--- src/rtl/accel_pkg.sv ---
// Shared constants for the accelerometer reader: SPI command bytes, sensor
// register addresses, the measurement-mode value, FSM/shifter state encodings
// and the per-transaction MOSI byte tables.
package accel_pkg;

  // Sensor SPI commands
  localparam logic [7:0] CMD_WRITE = 8'h0A;
  localparam logic [7:0] CMD_READ  = 8'h0B;

  // Sensor register addresses
  localparam logic [7:0] REG_POWER_CTL = 8'h2D;
  localparam logic [7:0] REG_XDATA     = 8'h08;

  // POWER_CTL value that turns measurement mode on
  localparam logic [7:0] POWER_CTL_MEASURE = 8'h02;

  // Transaction lengths in bytes
  localparam logic [2:0] INIT_NBYTES = 3'd3;
  localparam logic [2:0] READ_NBYTES = 3'd4;

  // Byte positions of the acceleration data inside a read transaction
  localparam logic [1:0] RD_IDX_X = 2'd2;
  localparam logic [1:0] RD_IDX_Y = 2'd3;

  // Reader FSM states
  typedef enum logic [2:0] {
    INIT      = 3'd0,
    INIT_XFER = 3'd1,
    WAIT      = 3'd2,
    READ_XFER = 3'd3,
    UPDATE    = 3'd4
  } state_t;

  // Shift-engine bit phases
  typedef enum logic [2:0] {
    PH_IDLE  = 3'd0,
    PH_SETUP = 3'd1,
    PH_LOW   = 3'd2,
    PH_HIGH  = 3'd3,
    PH_TAIL  = 3'd4
  } phase_t;

  // MOSI bytes of the measurement-mode write
  function automatic logic [7:0] init_byte(input logic [1:0] idx);
    case (idx)
      2'd0:    init_byte = CMD_WRITE;
      2'd1:    init_byte = REG_POWER_CTL;
      2'd2:    init_byte = POWER_CTL_MEASURE;
      default: init_byte = 8'h00;
    endcase
  endfunction

  // MOSI bytes of the X/Y data read (trailing bytes are dummies)
  function automatic logic [7:0] read_byte(input logic [1:0] idx);
    case (idx)
      2'd0:    read_byte = CMD_READ;
      2'd1:    read_byte = REG_XDATA;
      default: read_byte = 8'h00;
    endcase
  endfunction

endpackage

--- src/rtl/accel_reader_spi.sv ---
// spi_shift_engine: byte-level SPI master, mode 0, MSB first.
// A transaction drops cs_n, waits CLK_DIV cycles, then shifts nbytes bytes
// (each bit = CLK_DIV cycles SCLK low + CLK_DIV cycles SCLK high), holds SCLK
// low for CLK_DIV more cycles and raises cs_n together with a done pulse.
// The next byte to send is requested through tx_idx and taken from tx_byte.
module spi_shift_engine
  import accel_pkg::*;
#(
  parameter int CLK_DIV = 4
) (
  input  logic       clk,
  input  logic       arst_n,
  input  logic       start,
  input  logic [2:0] nbytes,
  input  logic [7:0] tx_byte,
  output logic [1:0] tx_idx,
  output logic [7:0] rx_byte,
  output logic       rx_vld,
  output logic [1:0] rx_idx,
  output logic       done,
  input  logic       miso,
  output logic       sclk,
  output logic       mosi,
  output logic       cs_n
);

  localparam logic [7:0] DIV_LAST = 8'(CLK_DIV - 1);

  phase_t     phase;
  logic [7:0] div_cnt;
  logic [2:0] bit_idx;
  logic [1:0] byte_idx;
  logic [2:0] nbytes_r;
  logic [7:0] tx_sh;
  logic [7:0] rx_sh;

  logic tick;
  logic bit_end;
  logic byte_end;
  logic last_byte;
  logic load_tx;
  logic shift_tx;
  logic sample_rx;

  // Phase timing and shift-register control strobes
  always_comb begin
    tick      = (div_cnt == DIV_LAST);
    bit_end   = (phase == PH_HIGH) && tick;
    byte_end  = bit_end && (bit_idx == 3'd7);
    last_byte = ({1'b0, byte_idx} == (nbytes_r - 3'd1));
    load_tx   = ((phase == PH_SETUP) && tick) || (byte_end && !last_byte);
    shift_tx  = bit_end && (bit_idx != 3'd7);
    sample_rx = (phase == PH_LOW) && tick;
    // While a bit is high the engine is about to start the following byte
    tx_idx    = (phase == PH_HIGH) ? byte_idx + 2'd1 : byte_idx;
    rx_byte   = rx_sh;
  end

  // Transaction sequencing, SCLK/MOSI/CS generation and status pulses
  always_ff @(posedge clk or negedge arst_n) begin
    if (!arst_n) begin
      phase    <= PH_IDLE;
      div_cnt  <= 8'd0;
      bit_idx  <= 3'd0;
      byte_idx <= 2'd0;
      nbytes_r <= 3'd0;
      sclk     <= 1'b0;
      mosi     <= 1'b0;
      cs_n     <= 1'b1;
      rx_vld   <= 1'b0;
      rx_idx   <= 2'd0;
      done     <= 1'b0;
    end else begin
      rx_vld <= 1'b0;
      done   <= 1'b0;

      // MOSI only moves on entry to an SCLK-low phase
      if (load_tx) begin
        mosi <= tx_byte[7];
      end else if (shift_tx) begin
        mosi <= tx_sh[7];
      end else if (byte_end && last_byte) begin
        mosi <= 1'b0;
      end

      case (phase)
        PH_IDLE: begin
          if (start) begin
            cs_n     <= 1'b0;
            phase    <= PH_SETUP;
            div_cnt  <= 8'd0;
            bit_idx  <= 3'd0;
            byte_idx <= 2'd0;
            nbytes_r <= nbytes;
          end
        end
        PH_SETUP: begin
          if (tick) begin
            div_cnt <= 8'd0;
            phase   <= PH_LOW;
          end else begin
            div_cnt <= div_cnt + 8'd1;
          end
        end
        PH_LOW: begin
          if (tick) begin
            div_cnt <= 8'd0;
            sclk    <= 1'b1;
            phase   <= PH_HIGH;
          end else begin
            div_cnt <= div_cnt + 8'd1;
          end
        end
        PH_HIGH: begin
          if (tick) begin
            div_cnt <= 8'd0;
            sclk    <= 1'b0;
            if (bit_idx == 3'd7) begin
              bit_idx <= 3'd0;
              rx_vld  <= 1'b1;
              rx_idx  <= byte_idx;
              if (last_byte) begin
                phase <= PH_TAIL;
              end else begin
                byte_idx <= byte_idx + 2'd1;
                phase    <= PH_LOW;
              end
            end else begin
              bit_idx <= bit_idx + 3'd1;
              phase   <= PH_LOW;
            end
          end else begin
            div_cnt <= div_cnt + 8'd1;
          end
        end
        PH_TAIL: begin
          if (tick) begin
            div_cnt <= 8'd0;
            cs_n    <= 1'b1;
            done    <= 1'b1;
            phase   <= PH_IDLE;
          end else begin
            div_cnt <= div_cnt + 8'd1;
          end
        end
        default: begin
          phase <= PH_IDLE;
        end
      endcase
    end
  end

  // Data shift registers: TX shifts out MSB first, RX samples MISO as SCLK rises
  always_ff @(posedge clk) begin
    if (load_tx) begin
      tx_sh <= {tx_byte[6:0], 1'b0};
    end else if (shift_tx) begin
      tx_sh <= {tx_sh[6:0], 1'b0};
    end
    if (sample_rx) begin
      rx_sh <= {rx_sh[6:0], miso};
    end
  end

endmodule

--- src/rtl/accel_reader.sv ---
// accel_reader: puts the SPI accelerometer into measurement mode after reset,
// then polls the X/Y data registers every POLL_PERIOD clocks and presents the
// signed samples to the ball physics stage with a one-cycle o_valid strobe.
// Optional feature macro: ACCEL_FILTER_EN -- when defined, each new output is
// the average of the previous output and the new sample (arithmetic shift,
// rounding toward minus infinity); otherwise raw samples are output.
module accel_reader
  import accel_pkg::*;
#(
  parameter int CLK_DIV     = 4,
  parameter int POLL_PERIOD = 1048576
) (
  input  logic              clk,
  input  logic              arst_n,
  input  logic              i_spi_miso,
  output logic              o_spi_sclk,
  output logic              o_spi_mosi,
  output logic              o_spi_cs_n,
  output logic signed [7:0] o_accel_x,
  output logic signed [7:0] o_accel_y,
  output logic              o_valid
);

  localparam int              TMR_W    = $clog2(POLL_PERIOD);
  localparam logic [TMR_W-1:0] TMR_LAST = TMR_W'(POLL_PERIOD - 1);

`ifdef ACCEL_FILTER_EN
  // Two-tap average in 9-bit signed arithmetic, floor rounding
  function automatic logic signed [7:0] filt_avg(input logic signed [7:0] prev,
                                                 input logic signed [7:0] samp);
    logic signed [8:0] sum;
    sum      = $signed({prev[7], prev}) + $signed({samp[7], samp});
    sum      = sum >>> 1;
    filt_avg = sum[7:0];
  endfunction
`endif

  state_t            state;
  state_t            state_nxt;
  logic [TMR_W-1:0]  poll_tmr;
  logic              poll_hit;
  logic              eng_start;
  logic [2:0]        eng_nbytes;
  logic [7:0]        eng_tx_byte;
  logic [1:0]        eng_tx_idx;
  logic [7:0]        eng_rx_byte;
  logic              eng_rx_vld;
  logic [1:0]        eng_rx_idx;
  logic              eng_done;
  logic              read_txn;
  logic              upd;
  logic signed [7:0] shadow_x;
  logic signed [7:0] shadow_y;
  logic signed [7:0] next_x;
  logic signed [7:0] next_y;

  spi_shift_engine #(
    .CLK_DIV (CLK_DIV)
  ) u_spi (
    .clk     (clk),
    .arst_n  (arst_n),
    .start   (eng_start),
    .nbytes  (eng_nbytes),
    .tx_byte (eng_tx_byte),
    .tx_idx  (eng_tx_idx),
    .rx_byte (eng_rx_byte),
    .rx_vld  (eng_rx_vld),
    .rx_idx  (eng_rx_idx),
    .done    (eng_done),
    .miso    (i_spi_miso),
    .sclk    (o_spi_sclk),
    .mosi    (o_spi_mosi),
    .cs_n    (o_spi_cs_n)
  );

  // Next-state logic and transaction launch
  always_comb begin
    state_nxt  = state;
    eng_start  = 1'b0;
    eng_nbytes = INIT_NBYTES;
    case (state)
      INIT: begin
        eng_start  = 1'b1;
        eng_nbytes = INIT_NBYTES;
        state_nxt  = INIT_XFER;
      end
      INIT_XFER: begin
        if (eng_done) state_nxt = WAIT;
      end
      WAIT: begin
        if (poll_hit) begin
          eng_start  = 1'b1;
          eng_nbytes = READ_NBYTES;
          state_nxt  = READ_XFER;
        end
      end
      READ_XFER: begin
        if (eng_done) state_nxt = UPDATE;
      end
      UPDATE: begin
        state_nxt = WAIT;
      end
      default: begin
        state_nxt = INIT;
      end
    endcase
  end

  // MOSI byte source, output update strobe and the next output values
  always_comb begin
    poll_hit    = (poll_tmr == TMR_LAST);
    read_txn    = (state == WAIT) || (state == READ_XFER);
    eng_tx_byte = read_txn ? read_byte(eng_tx_idx) : init_byte(eng_tx_idx);
    upd         = (state == READ_XFER) && eng_done;
`ifdef ACCEL_FILTER_EN
    next_x      = filt_avg(o_accel_x, shadow_x);
    next_y      = filt_avg(o_accel_y, shadow_y);
`else
    next_x      = shadow_x;
    next_y      = shadow_y;
`endif
  end

  // FSM state register
  always_ff @(posedge clk or negedge arst_n) begin
    if (!arst_n) begin
      state <= INIT;
    end else begin
      state <= state_nxt;
    end
  end

  // Poll timer: cleared after the init write and at every read cs_n fall
  always_ff @(posedge clk or negedge arst_n) begin
    if (!arst_n) begin
      poll_tmr <= '0;
    end else if (((state == INIT_XFER) && eng_done) || ((state == WAIT) && poll_hit)) begin
      poll_tmr <= '0;
    end else if (!poll_hit) begin
      poll_tmr <= poll_tmr + 1'b1;
    end
  end

  // Shadow capture of the X and Y data bytes of a read
  always_ff @(posedge clk) begin
    if ((state == READ_XFER) && eng_rx_vld) begin
      if (eng_rx_idx == RD_IDX_X) shadow_x <= eng_rx_byte;
      if (eng_rx_idx == RD_IDX_Y) shadow_y <= eng_rx_byte;
    end
  end

  // Outputs load together on entry to UPDATE; o_valid is high during UPDATE
  always_ff @(posedge clk or negedge arst_n) begin
    if (!arst_n) begin
      o_accel_x <= '0;
      o_accel_y <= '0;
      o_valid   <= 1'b0;
    end else begin
      o_valid <= upd;
      if (upd) begin
        o_accel_x <= next_x;
        o_accel_y <= next_y;
      end
    end
  end

endmodule

--- config.mk ---
export PLATFORM = ihp-sg13g2
export DESIGN_NAME = accel_reader
export DESIGN_NICKNAME = d
export VERILOG_FILES = /design/src/rtl/accel_pkg.sv /design/src/rtl/accel_reader_spi.sv /design/src/rtl/accel_reader.sv
export SDC_FILE = /design/constraint.sdc
export NUM_CORES = 1
export LEC_CHECK = 0
export ABC_AREA = 1
export BUFFER_PORTS_ARGS = -buffer_cell sg13g2_buf_2
export CAP_MARGIN = 30
export CORE_MARGIN = 24
export CORE_UTILIZATION = 50
export CTS_BUF_LIST = sg13g2_buf_16
export DETAILED_ROUTE_END_ITERATION = 7
export PLACE_DENSITY = 0.8
export SLEW_MARGIN = 10
export SYNTH_ARGS = -nofsm -noshare
export SYNTH_HDL_FRONTEND = slang
export SYNTH_SLANG_ARGS = --single-unit
--- constraint.sdc ---
create_clock -name clk -period 1.9 [get_ports clk]
set_input_delay 0.095 -clock clk [delete_from_list [all_inputs] [get_ports clk]]
set_output_delay 0.095 -clock clk [all_outputs]
set_load 0.005 [all_outputs]
[After elaboration in Yosys (flattened, before gate mapping)]
Cells that the tools add are included.
Storage, ports and cells
  latch bits: 0
  output and inout bits: 20
  bits in read-only memories: 0
  bits in registers: 97
  memories: 0
  bits of input ports: 3
  bits in writable memories: 0
Operators by class
  $add $sub $neg: 5
  divide/modulo/power cells: 0
  $mul: 0
  reductions and logical operators: 36
  shift-type cells: 0
  mux-type cells: 49
  order comparisons: 0
  bitwise gates (word level): 0
  equality and inequality tests: 28
Operator list (count)
  $mux W3: 15
  $mux W20: 2
  $mux W8: 5
  $pmux W3 S5: 2
  $add A20 B1 Y20 const B: 1
  $eq A20 B20 Y1 const B: 1
  $pmux W6 S3: 1
  $pmux W8 S2: 1
  $reduce_and A3 Y1: 5
  $ne A2 B1 Y1 const B: 7
  $eq A3 B2 Y1 const B: 4
  $mux W1: 12
  $logic_and A1 B1 Y1: 11
  $mux W2: 5
  $reduce_and A5 Y1: 2
  $reduce_bool A2 Y1: 5
  $eq A3 B3 Y1 const B: 3
  $add A8 B1 Y8 const B: 1
  $eq A8 B2 Y1 const B: 1
  $ne A2 B2 Y1 const B: 4
  $pmux W4 S2: 1
  $reduce_and A2 Y1: 4
  $eq A2 B2 Y1 const B: 3
  $eq A3 B1 Y1 const B: 2
  other kinds (15): 20

[Depth between registers and ports, before layout]
Gate-level depths: netlist (run 1).
  depth after elaboration: 7
  gate-level depth with buffers: 13
  gate-level depth less buffers: 13

[Cells and area by module]
A second synthesis (run 1) with hierarchy kept.
Unflattened totals
  cells, all modules: 517
  area total of the unflattened synthesis: 8413.3 um^2
By module, submodules not included
  accel_reader: area an instance 4733.8 um^2, seq. area each 2743.4 um^2, instances 1, cells an instance 283
  spi_shift_engine: area an instance 3679.5 um^2, seq. area each 2008.5 um^2, instances 1, cells an instance 234

[Least setup slack after synthesis (run 1)]
No wires, ideal clock.
  kind: flip-flop to flip-flop
  start: register poll_tmr[0]
  end: register u_spi.byte_idx[0]
  cell stages (with the launch flop): 14
  path slack: 473 ps
  required time: 1780 ps
  setup time: 120 ps
  clock period less this slack: 1427 ps
  arrival: 1308 ps
  path through: dfrbpq_1 nand2_2 nor2_2 nand2_2 nor3_2 nand3_1 nor2b_2 nand3_1 nand2_1 nand3_1 nand2_2 nand2_1 nand2_1 nand2_1
Between the ends
  word-level cells in the longest chain between the ends: 5
Ends and longest elaborated chain
  from (decl): line accel_reader.sv:40  | logic [TMR_W-1:0] poll_tmr;
  from (signal assigned): line accel_reader.sv:140  | poll_tmr <= poll_tmr + 1'b1;
  $eq A20 B20 Y1: line accel_reader.sv:111  | poll_hit = (poll_tmr == TMR_LAST);
  $mux W1: line accel_reader.sv:91  | if (poll_hit) begin
  $pmux W1 S2: line accel_reader.sv:81  | case (state)
  $ne A2 B2 Y1 (no source line)
  $reduce_and A5 Y1 (no source line)
  to (signal assigned): line accel_reader_spi.sv:125  | byte_idx <= byte_idx + 2'd1;
  to (decl): line accel_reader_spi.sv:32  | logic [1:0] byte_idx;
Every way passes these cells.
A chain may end at the register's enable or synchronous reset.

[Final worst setup path (run 1)]
  start: register poll_tmr[0]
  end: register poll_tmr[7]
Between the ends
  word-level cells in the longest chain between the ends: 4
  elaborated cells between the ends (all ways): 7
  classes of those cells: add/sub: 1; eq/ne: 2; mux: 2; reduce/logical: 2
Ends and longest elaborated chain
  branches (longest 4 deep; another with $add A20 B1 Y20)
Several ways; the timed one is not identified. The select of a mux whose other input is x is not followed.

==> impl_metrics.json, run 1 <==
{
  "status": "complete, but fails checks",
  "violations": "max-fanout violations",
  "routed_wl_mm": 12.3,
  "vias": 3347,
  "start_util_pct": 51.6,
  "hold_viol_final": 0,
  "final_util_pct": 60.7,
  "synth_seq_cells": 96,
  "fin_nets": 554,
  "grt_max_degree": 17,
  "io_pins": 23,
  "placeableCoreArea_um2": 15000,
  "holdPathEnd": "u_spi.rx_byte[0]",
  "layout-drive-gt1-share_pct": 9.11,
  "post_dp_cell_area_um2": 8330,
  "timing.rr.end": "poll_tmr[7]",
  "die_area_um2": 29800,
  "r2r-start": "poll_tmr[0]",
  "mostFrequentLayoutCell": "dfrbpq_1",
  "grt_use_total_pct": 5.89,
  "clk_pin_slew_worst_paths_ps": 30,
  "row_count": 32,
  "cts-hold-fix-buffers": 0,
  "r2r_slack_ps": 210,
  "synth_xor_xnor_area_share_pct": 0.561,
  "antenna_cells": 0,
  "portBuffers": 22,
  "most-common-layout-cells": "dfrbpq_1 (96), nand2_1 (89), inv_1 (52)",
  "synth-simple-area-share_pct": 21.6,
  "htreeDepth": 4,
  "fp.dieH_um": 173,
  "globalRouteOverflowTotal": 0,
  "max_stage_delay_ps": 230,
  "min_period_over_period_pct": 88.8,
  "rsz0062_at_grt": "no",
  "nWellTaps": 0,
  "synth_cell_types": 27,
  "worstSetupPathType": "flop to flop",
  "yosys_warnings": 1,
  "drt-initial-drc-count": 185,
  "synth_cells": 457,
  "syn_area_um2": 7760,
  "area_growth_syn_to_layout_pct": 17.6,
  "power.density_nw_per_um2": 505,
  "ir_worst_vdd_uv": 9040,
  "setup_viol": 0,
  "ant_nets": 0,
  "cp-end-kind": "flop",
  "syn_area_per_cell_um2": 17.0,
  "critical_path.cell_chain": "nand2_2 > nor2_2 > nand2_2 > nor3_2 > nand3_1 > nor2b_2 > nand4_1 > nand2_1 > inv_1 > buf_1 > nand2_1 > a21oi_1",
  "path_max_fanout": 5,
  "slew_headroom_pct": 85.2,
  "synth.mux.area_fraction_pct": 3.98,
  "finalMaxSlewViolations": 0,
  "max_cap_viol_count": 0,
  "critPathBufInv": 2,
  "hp-class": "input pin to flop",
  "finalCriticalPeriod_ps": 1690,
  "drt_pass1_iterations": 4,
  "synth_compound_area_share_pct": 8.79,
  "whs_ps": 57.4,
  "ys_seq_area_share_pct": 60.6,
  "cts_buffers": 17,
  "grt_pass1_vias": 3283,
  "crit_family": "simple AND/OR/NAND/NOR gates",
  "tns_ps": 0,
  "antenna_found_initial": 0,
  "rr_worst_depth": 12,
  "drc_errors": 0,
  "clock_skew_ps": 16.1,
  "viasPerCell": 6.10,
  "cts_tree": "done",
  "cts_sinks": 96,
  "cp_data_required_time_ps": 1980,
  "worst_slack_ps": 213,
  "min-delay-start": "i_spi_miso",
  "place_hpwl_mm": 9.03,
  "insertion_delay_ps": 220,
  "cp.arrival_ps": 1770,
  "max_freq_ghz": 0.593,
  "crit_slowest_cell": "nand4_1",
  "leakage_nw": 423,
  "synth_comb_area_leader": "simple AND/OR/NAND/NOR gates",
  "worst_setup_path_start_kind": "flop",
  "routabilityCongestion": 0.449,
  "tightest_slew_ps": 372,
  "holdPathStages": 3,
  "wl_per_cell_um": 22.4,
  "cts_root_buffer": "buf_16",
  "final_area_um2": 9120,
  "die_w_um": 173,
  "grt_pass1_wl_mm": 20.3,
  "place_ws_ps": 207,
  "clockBufferDepth": 2,
  "drv_fanout": 1
}
==> flip-flops by register name (all words and copies together), names as in the netlist, 7 cells and up <==
| signal | count |
|---|---|
| poll_tmr | 20 |
| next_x | 8 |
| next_y | 8 |
| o_accel_x | 8 |
| o_accel_y | 8 |
| u_spi.div_cnt | 8 |
| u_spi.rx_byte | 8 |
| u_spi.tx_sh | 7 |
==> report_power, final <==
group	internal [mW]	switching [mW]
sequential	2.70	0.00220
combinational	0.00628	0.0322
clock	1.29	0.578
==> Yosys cell counts <==
cell type / number / area share, %
dfrbpq_1: 96 / 61
nand2_1: 90 / 8.4
inv_1: 52 / 3.6
o21ai_1: 46 / 5.4
nor2_1: 45 / 4.2
nand3_1: 27 / 3.2
a21oi_1: 24 / 2.8
mux2_1: 17 / 4.0
nor3_1: 15 / 1.8
buf_1: 6 / 0.56
nor2b_1: 6 / 0.70
nand2b_1: 5 / 0.58
and2_1: 4 / 0.47
nand2_2: 3 / 0.42
nand4_1: 3 / 0.42
nor3_2: 3 / 0.63
a21o_1: 2 / 0.33
a22oi_1: 2 / 0.28
nor4_1: 2 / 0.28
xnor2_1: 2 / 0.37
buf_2: 1 / 0.12
nand3b_1: 1 / 0.16
nor2_2: 1 / 0.14
nor2b_2: 1 / 0.16
or2_1: 1 / 0.12
tiehi: 1 / 0.094
xor2_1: 1 / 0.19
==> worst max-delay path by stage <==
stage / start / end / slack (ps) / cells past startpoint
final: poll_tmr[0] / poll_tmr[7] / 210 / 12
after global routing: poll_tmr[0] / poll_tmr[7] / 30 / 12
after CTS: poll_tmr[0] / u_spi.div_cnt[4] / 180 / 11
after detailed placement: poll_tmr[0] / u_spi.div_cnt[5] / 210 / 11
after global placement: poll_tmr[0] / u_spi.div_cnt[6] / 300 / 11
after floorplan: poll_tmr[0] / u_spi.byte_idx[0] / 470 / 13
==> worst register-to-register path, delay by kind of cell, from the launching register on <==
kind | cells | stage delay (ps)
AOI/OAI and AO/OA | 1 | 40
DFF | 1 | 200
buffers and inverters | 2 | 250
and+or+nand+nor | 9 | 1060
==> area by class of cell <==
class	instances	area (um^2)
multi-input combinational	301	2720
inverter	52	283
timing repair buffer	52	426
clock buffer	17	771
sequential	96	4700
fill	772	5910
tie	31	225
==> cell families (layout without fill, tap and decap cells) <==
family | Yosys count | after routing
simple gates | 207 | 207
other cells | 1 | 31
mux | 17 | 17
flops | 96 | 96
buf+inv | 59 | 121
compound gates | 74 | 74
xor+xnor | 3 | 3
==> repair_timing <==
action / CTS / global route
gates resized for setup: 0 / 1
setup buffers: 0 / 3
endpoints found under the setup margin: 0 / 2
==> metal layers <==
metal | wire, um | GRT usage, %
Metal5 | 17 | 0
Metal4 | 391 | 0.199
Metal3 | 4860 | 8.54
Metal2 | 7020 | 15.6
==> through the flow <==
| stage | total power, mW | std cells |
|---|---|---|
| 6_report | 4.61 | 549 |
| 5_1_grt | 4.71 | 549 |
| 4_1_cts | 4.63 | 546 |
| 3_5_place_dp | 2.76 | 529 |
| 3_3_place_gp | 2.76 | 529 |
| 2_1_floorplan | 2.74 | 487 |
(Power assumes the default switching activity.)
==> run 2: changes to the inputs <==
--- a/config.mk
+++ b/config.mk
@@ -12,3 +12,3 @@
 export CORE_UTILIZATION = 50
-export CTS_BUF_LIST = sg13g2_buf_16
+export CTS_BUF_LIST = sg13g2_buf_2
 export DETAILED_ROUTE_END_ITERATION = 7
==> constraint.sdc (replaced) <==
create_clock -name clk -period 1.9 [get_ports clk]
set_input_delay 0 -clock clk [delete_from_list [all_inputs] [get_ports clk]]
set_output_delay 0 -clock clk [all_outputs]
set_load 0.005 [all_outputs]
==> impl_metrics.json, run 2 (synthesis gave the netlist of run 1 again) <==
{
  "register_area_um2": 4700,
  "mostFrequentLayoutCell": "dfrbpq_1",
  "finalMaxSlewViolations": 0,
  "min_period_over_period_pct": 88.8,
  "antenna_cells": 0,
  "ant_nets": 0,
  "routabilityCongestion": 0.449,
  "whs_ps": 45.5,
  "grt_max_degree": 17,
  "timing.rr.end": "u_spi.div_cnt[5]",
  "vias": 3339,
  "largest_reg_flops": 20,
  "ir_worst_vdd_uv": 6610,
  "cts_buffers": 17,
  "routed_wl_mm": 11.7,
  "cp.arrival_ps": 1890,
  "cts_root_buffer": "buf_2",
  "nWellTaps": 0,
  "drc_errors": 0,
  "hp-class": "input pin to async pin",
  "metal2_length_mm": 6.28,
  "power.density_nw_per_um2": 386,
  "cp_data_required_time_ps": 2110,
  "tightest_slew_ps": 361,
  "layout-drive-gt1-share_pct": 9.11,
  "metal4WireLength_um": 530,
  "die_w_um": 173,
  "fillerInstances": 832,
  "worst_setup_path_start_kind": "flop",
  "area_growth_syn_to_layout_pct": 9.78,
  "insertion_delay_ps": 330,
  "drt_pass1_iterations": 4,
  "place_hpwl_mm": 9.03,
  "fin_nets": 554,
  "max_freq_ghz": 0.593,
  "regMostFlops": "poll_tmr",
  "slew_headroom_pct": 85.6,
  "start_util_pct": 51.6,
  "cp-end-kind": "flop",
  "hold_viol_final": 0,
  "drv_fanout": 1,
  "portBuffers": 22,
  "grt_use_total_pct": 5.66,
  "drt-initial-drc-count": 179,
  "cts_sinks": 96,
  "max_cap_viol_count": 0,
  "leakage_nw": 438,
  "most-common-layout-cells": "dfrbpq_1 (96), nand2_1 (89), inv_1 (52)",
  "status": "complete, but fails checks",
  "setup_viol": 0,
  "io_pins": 23,
  "viasPerCell": 6.08,
  "clockBufferDepth": 2,
  "htreeDepth": 4,
  "rr_worst_depth": 11,
  "finalCriticalPeriod_ps": 1690,
  "clock_skew_ps": 9.20,
  "placeableCoreArea_um2": 15000,
  "row_count": 32,
  "path_max_fanout": 8,
  "rsz0062_at_grt": "no",
  "die_area_um2": 29800,
  "grt_pass1_wl_mm": 19.5,
  "globalRouteOverflowTotal": 0,
  "tns_ps": 0,
  "multi_input_area_um2": 2720,
  "r2r-start": "poll_tmr[0]",
  "fp.dieH_um": 173,
  "wl_per_cell_um": 21.3,
  "worstSetupPathType": "flop to flop",
  "metal3_length_mm": 4.84,
  "cts_tree": "done",
  "antenna_found_initial": 0,
  "clk_pin_slew_worst_paths_ps": 80,
  "r2r_slack_ps": 210,
  "violations": "max-fanout violations",
  "grt_pass1_vias": 3257
}
[run 2: cell count changes in the layout (fill, tap and decap cells not counted)]
cell,change
buf_16,-17
dlygate4sd3_1,+1
buf_1,-1
buf_2,+17
[run 2: cell type report]
class,count,area share (%)
sequential,96,55.2
multi-input combinational,301,31.9
tie,31,2.64
clock buffer,17,1.81
inverter,52,3.32
timing repair buffer,52,5.11
[run 2: worst max-delay path by stage]
stage / from / end / depth (start not counted) / slack, ps
finish: poll_tmr[0] / u_spi.div_cnt[5] / 11 / 210
global route: u_spi.div_cnt[1] / u_spi.tx_sh[1] / 12 / 4
CTS: poll_tmr[0] / u_spi.div_cnt[5] / 11 / 170
detailed placement: poll_tmr[0] / u_spi.div_cnt[5] / 11 / 210
global placement: poll_tmr[0] / u_spi.div_cnt[6] / 11 / 300
floorplan: poll_tmr[0] / u_spi.byte_idx[0] / 13 / 470
[run 2: per-stage QoR]
stage	total power [mW]	setup WS [ps]	utilization (%)	cell area, um^2	std cells
finish	3.28	213	56.6	8520	549
global route	3.37	3.70	56.6	8520	549
CTS	3.29	172	56.5	8500	547
detailed placement	2.76	207	55.4	8330	529
global placement	2.76	300	55.4	8330	529
floorplan	2.74	473	-	7980	487
[run 2: power by group]
group	internal, mW	switching, mW	total (mW)
registers	2.67	0.00211	2.67
clock network	0.175	0.397	0.572
logic	0.00737	0.0316	0.0390
total	2.85	0.431	3.28
[run 2: metal layers]
metal	GRT usage (%)	share of wire, %	vias to the layer above
Metal5	0	0.21	-
Metal4	0.153	4.5	2
Metal3	8.52	41	92
Metal2	14.7	54	1526
Metal1	-	-	1719
[run 2: critical path, cell delays in order (launching register included)]
cell	delay, ps
dfrbpq_1	220
nand2_2	70
nor2_2	80
nand2_2	80
nor3_2	120
nand3_1	130
nor2b_2	120
nand4_1	220
nand3_1	130
nand2_2	140
buf_2	150
o21ai_1	100
[run 2: timing repair]
action | 4_1_cts | 5_1_grt
endpoints found under the hold margin | 1 | 0
setup buffers | 0 | 2
hold buffers | 1 | 0
setup endpoints to repair | 0 | 4
gates resized for setup | 0 | 1
==> run 3: changes to the inputs <==
- SYNTH_HIERARCHICAL: not set -> 1
==> impl_metrics.json, run 3 <==
{
  "vias": 3654,
  "clk_pin_slew_worst_paths_ps": 70,
  "worst_setup_path_start_kind": "flop",
  "synth-simple-area-share_pct": 25.3,
  "r2r_slack_ps": 40,
  "maxUsedRoutingLayer": "Metal4",
  "synth-main-ff-cell": "dfrbpq_1",
  "path_max_fanout": 3,
  "portBuffers": 22,
  "synth_top_area_cell": "dfrbpq_1",
  "whs_ps": 226,
  "max_freq_ghz": 0.538,
  "most-common-layout-cells": "nand2_1 (96), dfrbpq_1 (92), inv_1 (78)",
  "synth_comb_area_leader": "simple AND/OR/NAND/NOR gates",
  "antenna_cells": 0,
  "syn_area_per_cell_um2": 16.3,
  "insertion_delay_ps": 330,
  "drc_errors": 0,
  "start_util_pct": 52.0,
  "leakage_nw": 465,
  "fillerInstances": 839,
  "crit_start": "poll_tmr[0]",
  "synth_compound_area_share_pct": 6.04,
  "viasPerCell": 5.63,
  "hp-class": "input pin to flop",
  "synth_cells": 517,
  "path_common_cell": "buf_1",
  "globalRouteOverflowTotal": 0,
  "drv_fanout": 1,
  "fp.dieH_um": 178,
  "htreeDepth": 4,
  "place_ws_ps": 80.8,
  "min-delay-start": "i_spi_miso",
  "drt-initial-drc-count": 270,
  "critical_path.cell_chain": "nand2_2 > nor2_2 > nand3_1 > nor3_2 > nand3_1 > buf_1 > buf_1 > buf_1 > buf_1 > buf_1 > buf_1 > buf_1 > buf_1 > buf_1 > buf_1 > inv_2 > nand2_2 > nand2_2 > nor2b_2",
  "violations": "max-fanout violations",
  "largest_reg_flops": 20,
  "synth_xor_xnor_area_share_pct": 0.863,
  "power.total_mw": 3.37,
  "routed_wl_mm": 13.4,
  "cp_data_required_time_ps": 2110,
  "cts_buffers": 17,
  "rsz0062_at_grt": "yes",
  "syn_area_um2": 8410,
  "worst_slack_ps": 40.6,
  "metal3_length_mm": 5.40,
  "critPathBufInv": 11,
  "power.density_nw_per_um2": 355,
  "yosys-top-cells-count": "nand2_1 (103), dfrbpq_1 (97), inv_1 (68)",
  "die_w_um": 178,
  "regMostFlops": "poll_tmr",
  "metal2_length_mm": 7.38,
  "die_area_um2": 31600,
  "placeableCoreArea_um2": 16200,
  "cts_tree": "done",
  "ir_worst_vdd_uv": 4870,
  "multi_input_area_um2": 3200,
  "io_pins": 23,
  "grt_pass1_wl_mm": 21.3,
  "nWellTaps": 0,
  "setup_viol": 0,
  "cp.arrival_ps": 2070,
  "cts_sinks": 97,
  "ant_nets": 0,
  "area_growth_syn_to_layout_pct": 12.9,
  "max_stage_delay_ps": 220,
  "final-instance-count-excl-fill": 649,
  "routabilityCongestion": 0.504,
  "r2r-start": "poll_tmr[0]",
  "yosysMostFrequentCell": "nand2_1",
  "mostFrequentLayoutCell": "nand2_1",
  "status": "complete, but fails checks",
  "row_count": 33,
  "hold_viol_final": 0,
  "grt_use_total_pct": 5.74,
  "fin_nets": 639,
  "tightest_slew_ps": 258,
  "yosys_warnings": 4,
  "dp.cells": 594,
  "antenna_found_initial": 0,
  "final_util_pct": 58.7,
  "synth_cell_types": 29,
  "layout-drive-gt1-share_pct": 14.8,
  "register_area_um2": 4760,
  "metal4WireLength_um": 590,
  "synth.mux.area_fraction_pct": 5.18,
  "slew_headroom_pct": 89.7,
  "drt_pass1_iterations": 4,
  "clock_skew_ps": 10.2,
  "cp-end-kind": "flop",
  "min_period_over_period_pct": 97.9,
  "synth_seq_cells": 97,
  "finalCriticalPeriod_ps": 1860,
  "crit_slowest_cell": "dfrbpq_2",
  "cts_root_buffer": "buf_2",
  "synth_top_area_share_pct": 56.5,
  "max_cap_viol_count": 0,
  "crit_family": "simple AND/OR/NAND/NOR gates",
  "worstSetupPathType": "flop to flop",
  "grt_pass1_vias": 3606,
  "clockBufferDepth": 2,
  "wl_per_cell_um": 20.6,
  "synthTopCellsByArea": "dfrbpq_1 (56%), nand2_1 (8.9%), mux2_1 (5.2%)",
  "place_hpwl_mm": 9.81,
  "finalMaxSlewViolations": 0,
  "ys_seq_area_share_pct": 56.5,
  "grt_max_degree": 17
}
[run 3: worst paths after layout]
kind                               endpoint  cells past startpoint
setup / recovery               poll_tmr[16]                     19
hold / removal             u_spi/rx_byte[0]                      3
setup reg to reg               poll_tmr[16]                     19
hold reg to reg                   next_y[1]                      2
max in group asynchronous      o_accel_x[3]                      4
min in group asynchronous        u_spi/mosi                      2
[run 3: routing by layer]
layer	up-vias	track usage (%)
Metal1	1945	-
Metal2	1605	15.0
Metal3	104	8.64
Metal4	0	0.0574
Metal5	-	0
[run 3: cell families (layout without fill, tap and decap cells)]
logic type	after synthesis	count (layout)
and+or+nand+nor	254	254
DFF	97	97
buffers and inverters	81	182
AOI/OAI and AO/OA	53	53
muxes	24	24
xor gates and xnor gates	5	5
other	3	34
[run 3: final cells by class]
cell class                 count  area share (%)
clock buffer                  17            1.62
sequential                    97            50.1
clock inverter                15           0.860
timing repair buffer          77            6.55
multi-input combinational    336            33.7
inverter                      73            4.49
tie                           34            2.60
[run 3: worst register-to-register path, delay by kind of cell, from the launching register on]
kind | cells | stage delay, ps
and+or+nand+nor | 8 | 780
buffers and inverters | 11 | 760
DFF | 1 | 220
[run 3: power by group]
| group | switching (mW) | total, mW | internal [mW] |
|---|---|---|---|
| clock network | 0.434 | 0.633 | 0.199 |
| logic | 0.0305 | 0.0418 | 0.0112 |
| registers | 0.00396 | 2.70 | 2.69 |
[run 3: per-stage QoR]
step / instance area [um^2] / TNS [ps]
5_1_grt: 9500 / -521
4_1_cts: 9260 / 0
3_3_place_gp: 8990 / 0
6_report: 9500 / 0
2_1_floorplan: 8640 / 0
3_5_place_dp: 8990 / 0
[run 3: repair_timing]
item | 4_1_cts | 5_1_grt
hold endpoints to repair | 5 | 0
hold buffers | 2 | 0
setup buffers | 0 | 24
endpoints found under the setup margin | 0 | 28
gates resized for setup | 0 | 24
